**config.mk**
```make
export PLATFORM = asap7
export DESIGN_NAME = seg7_scan_ctrl
export DESIGN_NICKNAME = d
export VERILOG_FILES = /design/src/rtl/seg7_scan_ctrl.sv
export SDC_FILE = /design/constraint.sdc
export NUM_CORES = 1
export LEC_CHECK = 0
export ABC_AREA = 1
export BUFFER_PORTS_ARGS = -buffer_cell BUFx2_ASAP7_75t_R
export CAP_MARGIN = 20
export CORE_ASPECT_RATIO = 1.75
export CORE_UTILIZATION = 58
export CORNER = BC
export DETAILED_ROUTE_END_ITERATION = 8
export PLACE_DENSITY = 0.84
export SLEW_MARGIN = 20
export SYNTH_ARGS = -nofsm -noshare
export SYNTH_HDL_FRONTEND = slang
export SYNTH_SLANG_ARGS = --single-unit
```
**constraint.sdc**
```tcl
# times in ps, capacitances in fF
create_clock -name clk -period 258 [get_ports clk]
set_clock_uncertainty 10 [all_clocks]
set_input_delay 12.9 -clock clk [delete_from_list [all_inputs] [get_ports clk]]
set_output_delay 12.9 -clock clk [all_outputs]
set_load 0.5 [all_outputs]
```
**src/rtl/seg7_scan_ctrl.sv**
```systemverilog
// Bus-mapped 6-digit multiplexed seven-segment scanner with a blanking guard between digits.
// Optional leading-zero blanking is compiled in with `define SEG7_LEADING_ZERO_BLANK_EN.
module seg7_scan_ctrl #(
  parameter int DIV_CYC   = 125000,
  parameter int GUARD_CYC = 4
) (
  input  logic        clk,
  input  logic        reset,
  input  logic        cs,
  input  logic        we,
  input  logic [1:0]  addr,
  input  logic [31:0] wdata,
  output logic [31:0] rdata,
  output logic [7:0]  seg_data,
  output logic [5:0]  seg_com
);

  localparam int CNT_MAX = (DIV_CYC > GUARD_CYC) ? DIV_CYC : GUARD_CYC;
  localparam int CNT_W   = (CNT_MAX > 1) ? $clog2(CNT_MAX) : 1;
  localparam logic [CNT_W-1:0] DIV_LAST   = CNT_W'(DIV_CYC - 1);
  localparam logic [CNT_W-1:0] GUARD_LAST = CNT_W'(GUARD_CYC - 1);

  typedef enum logic [1:0] {
    S_OFF   = 2'd0,
    S_DRIVE = 2'd1,
    S_GUARD = 2'd2
  } state_e;

  logic [23:0]      data_q;
  logic [5:0]       dots_q;
  logic             en_q;
  logic             lzb;
  state_e           state_q, state_d;
  logic [CNT_W-1:0] cnt_q, cnt_d;
  logic [2:0]       cur_digit_q, cur_digit_d;
  logic [7:0]       seg_data_q, seg_data_d;
  logic [5:0]       seg_com_q, seg_com_d;
  logic             wr_en;
  logic             unused_wdata;

  assign wr_en        = cs & we;
  assign unused_wdata = ^wdata[31:24];

  function automatic logic [6:0] hex7seg(input logic [3:0] n);
    case (n)
      4'h0: return 7'h3F;
      4'h1: return 7'h06;
      4'h2: return 7'h5B;
      4'h3: return 7'h4F;
      4'h4: return 7'h66;
      4'h5: return 7'h6D;
      4'h6: return 7'h7D;
      4'h7: return 7'h07;
      4'h8: return 7'h7F;
      4'h9: return 7'h6F;
      4'hA: return 7'h77;
      4'hB: return 7'h7C;
      4'hC: return 7'h39;
      4'hD: return 7'h5E;
      4'hE: return 7'h79;
      default: return 7'h71;
    endcase
  endfunction

  function automatic logic [3:0] nibble_sel(input logic [23:0] d, input logic [2:0] i);
    case (i)
      3'd0:    return d[3:0];
      3'd1:    return d[7:4];
      3'd2:    return d[11:8];
      3'd3:    return d[15:12];
      3'd4:    return d[19:16];
      3'd5:    return d[23:20];
      default: return 4'h0;
    endcase
  endfunction

  // Digit i is a leading zero when it and every more significant nibble are zero; digit 0 never is.
  function automatic logic lead_zero(input logic [23:0] d, input logic [2:0] i);
    case (i)
      3'd1:    return d[23:4]  == 20'h0;
      3'd2:    return d[23:8]  == 16'h0;
      3'd3:    return d[23:12] == 12'h0;
      3'd4:    return d[23:16] == 8'h0;
      3'd5:    return d[23:20] == 4'h0;
      default: return 1'b0;
    endcase
  endfunction

  always_ff @(posedge clk or posedge reset) begin
    if (reset) begin
      data_q <= '0;
      dots_q <= '0;
      en_q   <= 1'b0;
    end else if (wr_en) begin
      case (addr)
        2'd0:    data_q <= wdata[23:0];
        2'd1:    dots_q <= wdata[5:0];
        2'd2:    en_q   <= wdata[0];
        default: ;
      endcase
    end
  end

`ifdef SEG7_LEADING_ZERO_BLANK_EN
  logic lzb_q;

  always_ff @(posedge clk or posedge reset) begin
    if (reset) begin
      lzb_q <= 1'b0;
    end else if (wr_en && addr == 2'd2) begin
      lzb_q <= wdata[1];
    end
  end

  assign lzb = lzb_q;
`else
  assign lzb = 1'b0;
`endif

  always_ff @(posedge clk or posedge reset) begin
    if (reset) begin
      state_q     <= S_OFF;
      cnt_q       <= '0;
      cur_digit_q <= 3'd0;
    end else begin
      state_q     <= state_d;
      cnt_q       <= cnt_d;
      cur_digit_q <= cur_digit_d;
    end
  end

  // A cleared enable overrides every state, so re-enabling always starts at digit 0.
  always_comb begin
    state_d     = state_q;
    cnt_d       = cnt_q;
    cur_digit_d = cur_digit_q;
    if (!en_q) begin
      state_d     = S_OFF;
      cnt_d       = '0;
      cur_digit_d = 3'd0;
    end else begin
      case (state_q)
        S_OFF: begin
          state_d     = S_DRIVE;
          cnt_d       = '0;
          cur_digit_d = 3'd0;
        end
        S_DRIVE: begin
          if (cnt_q == DIV_LAST) begin
            state_d = S_GUARD;
            cnt_d   = '0;
          end else begin
            cnt_d = cnt_q + CNT_W'(1);
          end
        end
        S_GUARD: begin
          if (cnt_q == GUARD_LAST) begin
            state_d     = S_DRIVE;
            cnt_d       = '0;
            cur_digit_d = (cur_digit_q == 3'd5) ? 3'd0 : cur_digit_q + 3'd1;
          end else begin
            cnt_d = cnt_q + CNT_W'(1);
          end
        end
        default: begin
          state_d     = S_OFF;
          cnt_d       = '0;
          cur_digit_d = 3'd0;
        end
      endcase
    end
  end

  always_comb begin
    seg_com_d  = 6'b111111;
    seg_data_d = 8'h00;
    if (state_q == S_DRIVE) begin
      seg_com_d     = ~(6'b000001 << cur_digit_q);
      seg_data_d[7] = dots_q[cur_digit_q];
      seg_data_d[6:0] = (lzb && lead_zero(data_q, cur_digit_q)) ? 7'h00
                                                                : hex7seg(nibble_sel(data_q, cur_digit_q));
    end
  end

  always_ff @(posedge clk or posedge reset) begin
    if (reset) begin
      seg_com_q  <= 6'b111111;
      seg_data_q <= 8'h00;
    end else begin
      seg_com_q  <= seg_com_d;
      seg_data_q <= seg_data_d;
    end
  end

  assign seg_com  = seg_com_q;
  assign seg_data = seg_data_q;

  always_comb begin
    rdata = 32'h0;
    if (cs) begin
      case (addr)
        2'd0:    rdata = {8'h00, data_q};
        2'd1:    rdata = {26'h0, dots_q};
        2'd2:    rdata = {30'h0, lzb, en_q};
        default: rdata = {26'h0, cur_digit_q, 1'b0, state_q};
      endcase
    end
  end

endmodule

```
== Word-level counts from Yosys, hierarchy flattened ==
Memory sizes are Yosys's and may differ from the RTL's.
Index checks and enable logic that the tools add are counted.

* Register bits after elaboration: 67
* ROM bits: 112
* Bits of input ports: 38
* Output and inout bits: 46
* Word-level logic and storage cells: 57
* Memories kept: 1

{| class="wikitable"
|+ Memory list
! name !! words !! width !! rd ports !! clocked after memory_dff !! wr ports !! line !! RTL
|-
| (no name shown) || 16 || 7 || 1 || 0 || 0 || 45 || <nowiki>case (n)</nowiki>
|}

* Add/sub/neg operators: 2
* $lt $le $gt $ge: 1
* Eq/ne operators: 14
* Shift operators: 1
* Multiplexer cells: 20
* Bitwise operators: 2
* Reduce and logical (&&, ||, !) cells: 8

{| class="wikitable"
|+ Operator list
! operator !! count
|-
| $pmux 24 s3 || 1
|-
| $mux 17 || 3
|-
| $pmux 17 s2 || 1
|-
| $mux 24 || 1
|-
| $pmux 4 s6 || 1
|-
| $add 17x1->17 const B || 1
|-
| $eq 17x17->1 const B || 1
|-
| $eq 17x2->1 const B || 1
|-
| $reduce_and 2->1 || 5
|-
| $mux 3 || 3
|-
| $mux 8 || 1
|-
| $eq 3x2->1 const B || 2
|-
| $eq 3x3->1 const B || 2
|-
| $mux 2 || 3
|-
| $mux 6 || 1
|-
| $ne 3x3->1 const B || 2
|-
| $not 6->6 || 1
|-
| $pmux 2 s3 || 1
|-
| $pmux 3 s2 || 1
|-
| $shl 1x3->6 const A || 1
|-
| $eq 2x1->1 const B || 2
|-
| $eq 2x2->1 const B || 2
|-
| $logic_not 2->1 || 2
|-
| $lt 3x4->1 const B || 1
|-
| other kinds (8) || 8
|}

== Longest topological paths before layout ==
Gate-level depths: netlist of run 1.

* Depth after elaboration: 5
* Depth in mapped cells: 12
* Gate-level depth less buffers: 11

== Least setup slack after synthesis of run 1 ==
Ideal clock, no wire load.

* Path kind: reg-to-reg
* Start point: register cur_digit_q[0]
* End point: register seg_data_q[1], in the netlist seg_data[1]
* Setup time: 14.9 ps
* Arrival: 207.3 ps
* Required time: 233.1 ps
* Path slack: 25.7 ps
* Stages on the path, launching flop included: 12
* Path buffers: 1
* Period minus slack after synthesis: 232.3 ps
* Path through: DFFASRHQNx1 BUFx12f NAND2x2 NOR2x2 NAND2x2 NAND2x2 NOR3x2 AND2x4 INVx4 NAND2x2 NAND2x2 NOR2x2

* Word-level cells in the longest chain between the ends: 5
* Elaborated cells between the ends (all ways): 10
* Classes of those cells: eq/ne: 5; mux: 3; reduce/logical: 1; memory: 1

{| class="wikitable"
|+ RTL lines
! what !! line !! RTL
|-
| start, declared || 35 || <nowiki>logic [2:0] cur_digit_q, cur_digit_d;</nowiki>
|-
| start signal, assigned || 128 || <nowiki>cur_digit_q <= cur_digit_d;</nowiki>
|-
| $eq 3x3->1, or another cell as far along || -- ||
|-
| $pmux 4 s6 (*) || 66 || <nowiki>case (i)</nowiki>
|-
| $mux 4 (*) || 177 || <nowiki>if (state_q == S_DRIVE) begin</nowiki>
|-
| $mem_v2 16x7 (*) || -- ||
|-
| $mux 8 (*) || 177 ||
|-
| via seg_data_d[1] || 36 || <nowiki>logic [7:0] seg_data_q, seg_data_d;</nowiki>
|-
| end signal, assigned || 191 || <nowiki>seg_data_q <= seg_data_d;</nowiki>
|-
| end, declared || 36 ||
|}

Mark *: on every way through the listed nets, which the timed path passes. The rest lies on a longest branch. The select of a mux whose other input is x is not followed.
A chain may end at the register's enable or synchronous reset.

== Worst setup path in the final report of run 1 ==
Same ends and word-level chain as after synthesis.

==> out/qor.yml, run 1 <==
worst_setup_path:
  criticalPathCategory: "reg -> reg"
  worstSetupStartpoint: "cur_digit_q[0]$_DFFE_PP0P_"
  critPathRequiredTime_ps: 281
  cp_slowest_cell: "DFFASRHQNx1"
  critPathCaptureType: "flop"
  r2r_slack_ps: 9
  setup.worst_path.start_class: "flop"
  r2r-end: "seg_data[1]$_DFF_PP0_"
  slowest_delay_ps: 60
  r2r_start: "cur_digit_q[0]$_DFFE_PP0P_"
  cp.arrival_ps: 272
  critPathMaxFanout: 7
  worstPathCellList: "NAND2x2 > BUFx3 > NOR3x1 > NOR2x1 > NAND2x1 > NOR2x2 > NAND2x1 > NOR2x2 > NAND2x2 > NAND2x2 > NOR2x2"
  worstRegToRegCells: 11
layout:
  fin_area_um2: 82.3
  fin_nets: 731
  layout_common_cells: "BUFx2, INVx1, DFFASRHQNx1, TIEHIx1, AND3x1"
  regArea_um2: 25.4
  areaGrowthSynthToFinish_pct: 28.5
  fin_cells: 800
  fillers: 540
  mostFrequentLayoutCell: "BUFx2"
  drive_gt1_share_pct: 34.1
  diodes: 0
  multiInputGateArea_um2: 32.9
place:
  place_congestion: 0.585
  hpwl_um: 1020
  post_dp_cell_area_um2: 74.4
  dpl_worst_slack_ps: 10.7
  io_buffers: 67
  dp_cells: 703
floorplanning:
  io_pins: 84
  die_h_um: 15.9
  start_util_pct: 59.0
  die_area_um2: 158
  rows: 51
  die_w_um: 9.94
  coreArea_um2: 109
worst_hold_path:
  worstHoldPathType: "in -> async"
clocking:
  clock-root-buffer: "BUFx4"
  cts_max_path_buffers: 2
  worstSkewPairLatency_ps: 48
  numCtsBuffers: 9
  cts_tree: "built"
  htreeDepth: 3
  clk_pin_slew_ps: 18
  clock_sinks: 67
grt:
  grtUsagem2_pct: 20.2
  grt_pass1_vias: 4730
  gr-usage-m4_pct: 3.10
  grt_use_total_pct: 10.9
  grt_max_degree: 45
  grt_overflow_total: 0
  grt_pass1_wl_um: 2190
  busiest_layer: "M3"
  grt_use_m3_pct: 25.7
yosys:
  ys_warn_count: 1
  synth-seq-cells: 67
  postSynthCellCount: 471
  async_reset_ff_share_pct: 100
  ys_types: 37
  syn_area_um2: 64.1
  syn_area_per_cell_um2: 0.136
  synthFlopType: "DFFASRHQNx1"
  seq_area_frac_synth_pct: 39.7
timing:
  period_minus_slack_ps: 249
  slew_violations: 0
  setup_viol: 0
  post-route-period-util_pct: 96.4
  relSlewSlack_pct: 50.8
  grt_setup_unrepaired: "no"
  final-hold-violation-count: 0
  tns_ps: 0
  tightest_slew_ps: 158
  timing.fmax_mhz: 4020
  worst_slack_ps: 9.20
detailed_routing:
  dr.pass1.iters: 4
  drc: 0
  vias: 4927
  vias_per_cell: 6.16
  finalWirelength_um: 1370
  drt-initial-drc-count: 100
  ant_nets: 0
  wl_per_cell_um: 1.71
power_and_ir_drop:
  ir_worst_vdd_mv: 5.35
  cellPowerDensity_nw_per_um2: 16800
  power_uw: 1390
  p_leak_uw: 0.0420
run_status:
  status: "complete, no violations"
run:
  maxCapViolCount: 0
[cell usage after synthesis (8+ instances only)]
master,number,area share [%]
AND2x2,14,1.9
AND3x1,50,6.8
AO21x1,40,5.5
AOI21x1,16,2.9
BUFx2,20,2.3
DFFASRHQNx1,67,40
INVx1,69,4.7
NAND2x1,38,5.2
NAND2x2,8,1.8
NAND3x1,19,4.8
NOR2x1,43,5.9
NOR2x2,12,2.7
NOR3x1,13,3.3
OAI21x1,8,1.5
[worst max path at each step]
stage / endpoint / slack, ps / depth (start not counted)
6_report: seg_data[1]$_DFF_PP0_ / 9 / 11
5_1_grt: seg_data[1]$_DFF_PP0_ / 3 / 11
4_1_cts: seg_data[1]$_DFF_PP0_ / 7 / 11
3_5_place_dp: seg_data[1]$_DFF_PP0_ / 11 / 10
3_3_place_gp: seg_data[1]$_DFF_PP0_ / 14 / 10
2_1_floorplan: seg_data[1]$_DFF_PP0_ / 26 / 11
[logic make-up (layout without fill, tap and decap cells)]
kind of cell	count (synthesis)	after routing	synth area share [%]
AND/OR/NAND/NOR	212	212	36.0
buffers and inverters	100	254	8.90
AO/OA/AOI/OAI	85	85	14.0
flip-flops	67	67	39.7
XOR/XNOR	5	5	1.25
other	2	75	0.137
[through the flow]
stage / utilization, % / hold WS (ps)
6_report: 75.8 / 0.0861
3_5_place_dp: 68.5 / 19.5
3_3_place_gp: 68.5 / 19.3
2_1_floorplan: - / 5.82
5_1_grt: 75.8 / 0.144
4_1_cts: 75.1 / 0.0163
[flip-flops by register name, indices dropped and copies added (netlist names)]
signal / cells
seg_data: 8
state_q: 2
seg_com: 6
dots_q: 6
en_q: 1
cnt_q: 17
cur_digit_q: 3
data_q: 24
[cell type report]
type / count / share of cell area (%)
clock inverter: 4 / 0.443
multi-input combinational: 302 / 39.9
sequential: 67 / 30.9
clock buffer: 12 / 1.90
tie: 75 / 3.99
inverter: 74 / 4.11
tap: 102 / 3.61
timing repair buffer: 164 / 15.2
[layer usage]
metal	wire (um)	vias up
M1	-	1886
M2	388	2633
M3	787	327
M4	117	81
M5	76	0
M6	0	0
M7	0	-
[critical path, delay by kind of cell, from the launching register on]
kind	cells	cell delay, ps
buffers and inverters	1	24
and+or+nand+nor	10	135
DFF	1	60
[timing repair]
item / CTS / global route
setup buffers: 0 / 3
hold endpoints to repair: 68 / 6
resized for setup: 0 / 1
hold buffers: 72 / 6
endpoints found under the setup margin: 0 / 1
[where the power goes]
group          total (uW)  switching, uW  internal, uW
combinational         624            378           247
sequential            447           54.1           393
clock                 314            152           162
No activity file was read; power rests on OpenSTA's default activity.
==> run 2, diff against run 1 <==
--- a/config.mk
+++ b/config.mk
@@ -13,6 +13,7 @@
 export CORNER = BC
 export DETAILED_ROUTE_END_ITERATION = 8
 export PLACE_DENSITY = 0.84
+export SETUP_SLACK_MARGIN = 40.0
 export SLEW_MARGIN = 20
 export SYNTH_ARGS = -nofsm -noshare
 export SYNTH_HDL_FRONTEND = slang
==> run 2 against run 1 <==
Combinational power grew 15%. Count of clock-buffer cells in the layout rose by 2. Sequential share of layout area shrank 1.1 points. Highest routed layer unchanged. Global-route usage grew 0.61 points.
==> out/qor.yml, run 2 (synthesis results as in run 1) <==
place:
  io_buffers: 67  # unchanged
  place_congestion: 0.599  # was 0.585
  dpl_worst_slack_ps: 12.5  # was 10.7 ps
  post_dp_cell_area_um2: 74.6  # was 74.4 um2
  dp_cells: 704  # was 703
  hpwl_um: 1020  # about the same
clocking:
  worstSkewPairLatency_ps: 47  # was 48 ps
  clock_sinks: 67  # unchanged
  clk_pin_slew_ps: 17  # was 18 ps
  htreeDepth: 3  # unchanged
  cts_tree: "built"  # unchanged
  cts_max_path_buffers: 2  # unchanged
  numCtsBuffers: 9  # unchanged
  clock-root-buffer: "BUFx4"  # unchanged
worst_setup_path:
  criticalPathCategory: "reg -> reg"  # unchanged
  critPathTopFamily: "simple AND/OR/NAND/NOR gates"  # unchanged
  setup.worst_path.start_class: "flop"  # unchanged
  r2r-end: "seg_data[0]$_DFF_PP0_"  # was seg_data[1]$_DFF_PP0_
  worstPathCellList: "BUFx6f > NAND2x2 > BUFx3 > NOR3x1 > NOR2x1 > NAND2x1 > NOR2x2 > BUFx3 > NAND2x1 > NOR2x2 > NOR2x1 > AOI21x1"  # was NAND2x2 > BUFx3 > NOR3x1 > NOR2x1 > NAND2x1 > NOR2x2 > NAND2x1 > NOR2x2 > NAND2x2 > NAND2x2 > NOR2x2
  worstRegToRegCells: 12  # was 11
  critPathRequiredTime_ps: 280  # was 281 ps
  r2r_slack_ps: 24  # was 9 ps
  slowest_delay_ps: 44  # was 60 ps
  worstSetupStartpoint: "cur_digit_q[1]$_DFFE_PP0P_"  # was cur_digit_q[0]$_DFFE_PP0P_
  crit_end: "seg_data[0]$_DFF_PP0_"  # was seg_data[1]$_DFF_PP0_
  critPathCaptureType: "flop"  # unchanged
  r2r_start: "cur_digit_q[1]$_DFFE_PP0P_"  # was cur_digit_q[0]$_DFFE_PP0P_
  cp_num_buf_inv: 3  # was 1
  path_depth: 12  # was 11
  critPathMaxFanout: 7  # unchanged
  cp_slowest_cell: "DFFASRHQNx1"  # unchanged
  cp.arrival_ps: 256  # was 272 ps
power_and_ir_drop:
  cellPowerDensity_nw_per_um2: 17100  # was 16800 nW/um2
  p_leak_uw: 0.0459  # was 0.0420 uW
  ir_worst_vdd_mv: 5.40  # was 5.35 mV
grt:
  grt_pass1_wl_um: 2310  # was 2190 um
  grt_use_total_pct: 11.5  # was 10.9%
  grt_max_degree: 29  # was 45
  grt_pass1_vias: 4945  # was 4730
  grt_overflow_total: 0  # unchanged
layout:
  drive_gt1_share_pct: 37.6  # was 34.1%
  fin_cells: 825  # was 800
  areaGrowthSynthToFinish_pct: 33.3  # was 28.5%
  fin_nets: 757  # was 731
  layout_common_cells: "BUFx2, INVx1, DFFASRHQNx1, TIEHIx1, AND3x1"  # unchanged
  fin_area_um2: 85.4  # was 82.3 um2
  diodes: 0  # unchanged
  registers.top_by_ff_count: "data_q"  # unchanged
  largest_reg_flops: 24  # unchanged
  mostFrequentLayoutCell: "BUFx2"  # unchanged
run:
  maxCapViolCount: 0  # unchanged
timing:
  final-hold-violation-count: 0  # unchanged
  grt_setup_unrepaired: "yes"  # was no
  timing.fmax_mhz: 4270  # was 4020 MHz
  tns_ps: 0  # unchanged
  slew_violations: 0  # unchanged
  post-route-period-util_pct: 90.9  # was 96.4%
  period_minus_slack_ps: 234  # was 249 ps
  relSlewSlack_pct: 69.9  # was 50.8%
  worst_slack_ps: 23.5  # was 9.20 ps
  setup_viol: 0  # unchanged
  tightest_slew_ps: 96.3  # was 158 ps
floorplanning:
  die_w_um: 9.94  # unchanged
  die_area_um2: 158  # unchanged
  coreArea_um2: 109  # unchanged
  die_h_um: 15.9  # unchanged
  io_pins: 84  # unchanged
  rows: 51  # unchanged
  start_util_pct: 59.0  # unchanged
detailed_routing:
  wl_per_cell_um: 1.81  # was 1.71 um
  drt-m2-wl_um: 417  # was 388 um
  dr_wl_m4_um: 138  # was 117 um
  drc: 0  # unchanged
  wl_m3_um: 857  # was 787 um
  drt-initial-drc-count: 74  # was 100
  vias: 5140  # was 4927
  finalWirelength_um: 1490  # was 1370 um
  ant_nets: 0  # unchanged
  dr.pass1.iters: 4  # unchanged
  vias_per_cell: 6.23  # was 6.16
worst_hold_path:
  worstHoldPathType: "in -> reg"  # was in -> async
  holdPathStages: 5
run_status:
  status: "complete, no violations"  # unchanged
==> run 2: cell types whose count changed in the layout (fill, tap and decap cells not counted), moves of 2 or more <==
cell and delta:
NAND2x1 -4, NOR2x2 +3, NOR2x1 -3, INVx3 +2, BUFx2 -4, INVx4 -3
BUFx6f +5, NAND2x2 +4, BUFx3 +26
==> run 2: worst min-delay path by stage <==
stage / startpoint / to / slack, ps
after floorplan: wdata[4] / dots_q[4]$_DFFE_PP0P_ / 6
after global routing: wdata[18] / data_q[18]$_DFFE_PP0P_ / 0.09
after detailed placement: wdata[3] / dots_q[3]$_DFFE_PP0P_ / 20
after global placement: wdata[2] / dots_q[2]$_DFFE_PP0P_ / 19
after CTS: wdata[23] / data_q[23]$_DFFE_PP0P_ / 0.07
final: wdata[13] / data_q[13]$_DFFE_PP0P_ / 0.9
==> run 2: per-layer routing <==
metal | GRT usage (%) | up-vias | share of wire (%)
M5 | 4.18 | 0 | 5.2
M6 | 0 | 0 | 0
M3 | 27.4 | 372 | 58
M7 | 0 | - | 0
M1 | - | 1935 | -
M2 | 20.9 | 2747 | 28
M4 | 3.20 | 86 | 9.3
==> run 2: worst register-to-register path, stage by stage (launching register included) <==
cell         delay [ps]
DFFASRHQNx1          44
BUFx6f               19
NAND2x2              21
BUFx3                20
NOR3x1                9
NOR2x1               11
NAND2x1              11
NOR2x2               15
BUFx3                18
NAND2x1              10
NOR2x2               11
NOR2x1               11
AOI21x1               9
==> run 2: repair_timing <==
| item | 4_1_cts | 5_1_grt |
|---|---|---|
| endpoints found under the setup margin | 13 | 13 |
| hold buffers | 65 | 7 |
| hold endpoints to repair | 53 | 7 |
| pin swaps | 13 | 12 |
| setup buffers | 26 | 8 |
| gates resized for setup | 8 | 2 |
==> run 2: final cells by class <==
| type | count | area (um2) |
|---|---|---|
| clock inverter | 1 | 0.0729 |
| tap | 102 | 2.97 |
| fill | 478 | 23.2 |
| timing repair buffer | 190 | 15.2 |
| tie | 75 | 3.28 |
| sequential | 67 | 25.4 |
| clock buffer | 14 | 1.65 |
| inverter | 74 | 3.41 |
| multi-input combinational | 302 | 33.4 |
==> run 2: metrics by stage <==
stage               hold slack (ps)  power [uW]  utilization [%]
floorplan                      5.82         941                -
global placement               19.3        1030             68.7
detailed placement             19.8        1040             68.7
CTS                          0.0749        1430             77.4
global route                 0.0894        1500             78.6
finish                        0.924        1460             78.6
==> run 2: report_power, final <==
part,internal (uW),switching (uW)
Clock,155,140
Combinational,310,409
Sequential,393,50.0
Total,859,599
==> run 3, diff against run 2 <==
--- a/config.mk
+++ b/config.mk
@@ -5,14 +5,14 @@
 export SDC_FILE = /design/constraint.sdc
 export NUM_CORES = 1
 export LEC_CHECK = 0
-export ABC_AREA = 1
 export BUFFER_PORTS_ARGS = -buffer_cell BUFx2_ASAP7_75t_R
 export CAP_MARGIN = 20
 export CORE_ASPECT_RATIO = 1.75
-export CORE_UTILIZATION = 58
+export CORE_UTILIZATION = 51
 export CORNER = BC
 export DETAILED_ROUTE_END_ITERATION = 8
-export PLACE_DENSITY = 0.84
+export GPL_ROUTABILITY_DRIVEN = 0
+export PLACE_DENSITY = 0.79
 export SETUP_SLACK_MARGIN = 40.0
 export SLEW_MARGIN = 20
 export SYNTH_ARGS = -nofsm -noshare
==> constraint.sdc (replaced) <==
# times in ps, capacitances in fF
create_clock -name clk -period 200 [get_ports clk]
set_clock_uncertainty 10 [all_clocks]
set_input_delay 10 -clock clk [delete_from_list [all_inputs] [get_ports clk]]
set_output_delay 10 -clock clk [all_outputs]
set_load 0.5 [all_outputs]
==> run 3 against run 2 <==
The run now ends with setup timing unresolved. Cell count fell by 0.61%. Register-to-register slack got worse by 70 ps. Critical endpoint is now cnt_q[16]$_DFF_PP0_. Count of clock-buffer cells in the layout rose by 1. Sequential power rose by 34%. Worst setup slack got worse by 70 ps.
==> out/qor.yml, run 3 <==
run_status:
  status: "finished, violations left"  # was complete, no violations
  violations: "setup timing"
detailed_routing:
  vias_per_cell: 6.16  # was 6.23
  drt-initial-drc-count: 82  # was 74
  drc: 0  # unchanged
  vias: 5051  # was 5140
  drt-m2-wl_um: 403  # was 417 um
  dr.pass1.iters: 4  # unchanged
  wl_m3_um: 915  # was 857 um
  wl_per_cell_um: 1.83  # was 1.81 um
  finalWirelength_um: 1500  # was 1490 um
  dr_wl_m4_um: 109  # was 138 um
  ant_nets: 0  # unchanged
  route.top_layer_used: "M5"  # unchanged
worst_hold_path:
  hold_end: "data_q[13]$_DFFE_PP0P_"  # unchanged
  holdPathStages: 5  # unchanged
  hold_start: "wdata[13]"  # unchanged
  worstHoldPathType: "in -> reg"  # unchanged
power_and_ir_drop:
  p_leak_uw: 0.0529  # was 0.0459 uW
  cellPowerDensity_nw_per_um2: 20300  # was 17100 nW/um2
  ir_worst_vdd_mv: 6.93  # was 5.40 mV
  power_uw: 1730  # was 1460 uW
floorplanning:
  die_w_um: 9.97  # was 9.94 um
  coreArea_um2: 109  # about the same
  die_area_um2: 159  # was 158 um2
  start_util_pct: 51.8  # was 59.0%
  rows: 51  # unchanged
  io_pins: 84  # unchanged
  die_h_um: 15.9  # about the same
yosys:
  syn_area_per_cell_um2: 0.141  # was 0.136 um2
  async_reset_ff_share_pct: 100  # unchanged
  synth_top_area_share_pct: 44.8  # was 39.7%
  postSynthCellCount: 401  # was 471
  synth_commonest_cells: "DFFASRHQNx1, NAND2x1, OA21x2"  # was INVx1, DFFASRHQNx1, AND3x1
  yosysMostFrequentCell: "DFFASRHQNx1"  # was INVx1
  synthFlopType: "DFFASRHQNx1"  # unchanged
  ys_types: 35  # was 37
  synth_area_leaders: "DFFASRHQNx1, NAND2x1, OA21x2, AND2x2, BUFx2"  # was DFFASRHQNx1, AND3x1, NOR2x1, AO21x1, NAND2x1
  seq_area_frac_synth_pct: 44.8  # was 39.7%
  synth_area_leader_cell: "DFFASRHQNx1"  # unchanged
  synth-seq-cells: 67  # unchanged
  ys_warn_count: 1  # unchanged
  syn_area_um2: 56.7  # was 64.1 um2
worst_setup_path:
  critPathRequiredTime_ps: 223  # was 280 ps
  cp.arrival_ps: 270  # was 256 ps
  worstRegToRegCells: 6  # was 12
  r2r_slack_ps: -46  # was 24 ps
  critPathTopFamily: "simple AND/OR/NAND/NOR gates"  # unchanged
  setup.worst_path.start_class: "flop"  # unchanged
  worstSetupStartpoint: "cnt_q[4]$_DFF_PP0_"  # was cur_digit_q[1]$_DFFE_PP0P_
  critPathMaxFanout: 2  # was 7
  cp_slowest_cell: "DFFASRHQNx1"  # unchanged
  r2r_start: "cnt_q[4]$_DFF_PP0_"  # was cur_digit_q[1]$_DFFE_PP0P_
  path_common_cell: "OR5x2"
  slowest_delay_ps: 43  # was 44 ps
  criticalPathCategory: "reg -> reg"  # unchanged
  worstPathCellList: "OR5x2 > OR5x2 > OR4x2 > OR3x1 > XOR2x2 > AND2x4"  # was BUFx6f > NAND2x2 > BUFx3 > NOR3x1 > NOR2x1 > NAND2x1 > NOR2x2 > BUFx3 > NAND2x1 > NOR2x2 > NOR2x1 > AOI21x1
  r2r-end: "cnt_q[16]$_DFF_PP0_"  # was seg_data[0]$_DFF_PP0_
  critPathCaptureType: "flop"  # unchanged
  cp_num_buf_inv: 0  # was 3
layout:
  layout_common_cells: "BUFx2, BUFx3, DFFASRHQNx1, TIEHIx1, NAND2x1"  # was BUFx2, INVx1, DFFASRHQNx1, TIEHIx1, AND3x1
  diodes: 0  # unchanged
  areaGrowthSynthToFinish_pct: 50.4  # was 33.3%
  registers.top_by_ff_count: "data_q"  # unchanged
  largest_reg_flops: 24  # unchanged
  fin_nets: 752  # was 757
  mostFrequentLayoutCell: "BUFx2"  # unchanged
  fillers: 478  # unchanged
  fin_area_um2: 85.2  # was 85.4 um2
  drive_gt1_share_pct: 52.6  # was 37.6%
  fin_util_pct: 78.0  # was 78.6%
clocking:
  clock-root-buffer: "BUFx4"  # unchanged
  cts_max_path_buffers: 2  # unchanged
  clk_pin_slew_ps: 16  # was 17 ps
  htreeDepth: 3  # unchanged
  worstSkewPairLatency_ps: 46  # was 47 ps
  numCtsBuffers: 9  # unchanged
  clock_sinks: 67  # unchanged
  cts_tree: "built"  # unchanged
timing:
  period_minus_slack_ps: 246  # was 234 ps
  setup_viol: 25  # was 0
  timing.fmax_mhz: 4060  # was 4270 MHz
  tightest_slew_ps: 82.2  # was 96.3 ps
  final-hold-violation-count: 0  # unchanged
  worst_slack_ps: -46.2  # was 23.5 ps
  tns_ps: -428  # was 0 ps
  slew_violations: 0  # unchanged
  post-route-period-util_pct: 123  # was 90.9%
  grt_setup_unrepaired: "yes"  # unchanged
  relSlewSlack_pct: 74.3  # was 69.9%
grt:
  grt_pass1_wl_um: 2330  # was 2310 um
  grt_overflow_total: 0  # unchanged
  grt_max_degree: 29  # unchanged
  grt_use_total_pct: 11.7  # was 11.5%
  grt_pass1_vias: 4993  # was 4945
place:
  hpwl_um: 993  # was 1020 um
  dpl_worst_slack_ps: -51.4  # was 12.5 ps
  post_dp_cell_area_um2: 72.6  # was 74.6 um2
  io_buffers: 67  # unchanged
run:
  maxCapViolCount: 0  # unchanged
-- run 3: routing by layer --
metal,vias up,global-route usage (%)
M1,1908,-
M2,2742,18.9
M3,324,29.4
M4,77,2.80
M5,0,4.76
M6,0,0
M7,-,0
-- run 3: timing repair --
item                                   in CTS  in global routing
setup endpoints to repair                  41                 39
hold buffers                               84                  0
endpoints found under the hold margin      58                  0
gates resized for setup                    29                  6
setup buffers                              25                  7
pin swaps                                  47                 25
gates cloned                                2                  1
-- run 3: worst max path at each step --
| stage | to | slack, ps | cells after the start |
|---|---|---|---|
| floorplan | cnt_q[16]$_DFF_PP0_ | -71 | 6 |
| detailed placement | cnt_q[16]$_DFF_PP0_ | -51 | 6 |
| finish | cnt_q[16]$_DFF_PP0_ | -46 | 6 |
| global route | cnt_q[16]$_DFF_PP0_ | -48 | 6 |
| CTS | cnt_q[16]$_DFF_PP0_ | -44 | 6 |
| global placement | cnt_q[16]$_DFF_PP0_ | -47 | 6 |
-- run 3: cell type report --
class                   instances  area (um2)  area share, %
clock buffers                  15        1.94           2.28
inverters                      30        1.41           1.66
multi-input cells             272        28.7           33.6
flip-flops and latches         67        25.4           29.8
well taps                     102        2.97           3.49
tie cells                      75        3.28           3.85
repair buffers                259        21.6           25.3
-- run 3: logic make-up (layout without fill, tap and decap cells) --
| family | Yosys count | in the layout | synth area share, % |
|---|---|---|---|
| other | 2 | 75 | 0.154 |
| AOI/OAI and AO/OA | 95 | 95 | 20.1 |
| and+or+nand+nor | 172 | 172 | 27.4 |
| buffers and inverters | 60 | 304 | 6.18 |
| adders and majority gates | 1 | 1 | 0.232 |
| xor gates and xnor gates | 4 | 4 | 1.13 |
| DFF | 67 | 67 | 44.8 |
-- run 3: worst register-to-register path, stage delays in order, from the launching register on --
cell and delay (ps):
DFFASRHQNx1 43, OR5x2 43, OR5x2 41, OR4x2 32, OR3x1 25, XOR2x2 27
AND2x4 14
-- run 3: stage by stage --
step                      hold slack [ps]  cells
final                                2.37    820
after global routing                0.150    820
after CTS                            1.43    812
after detailed placement             16.5    686
after global placement               16.4    686
after floorplan                      4.88    474
-- run 3: power breakdown --
group,internal [uW],switching [uW]
Sequential,532,60.5
Clock,242,174
Combinational,406,316
Total,1180,550
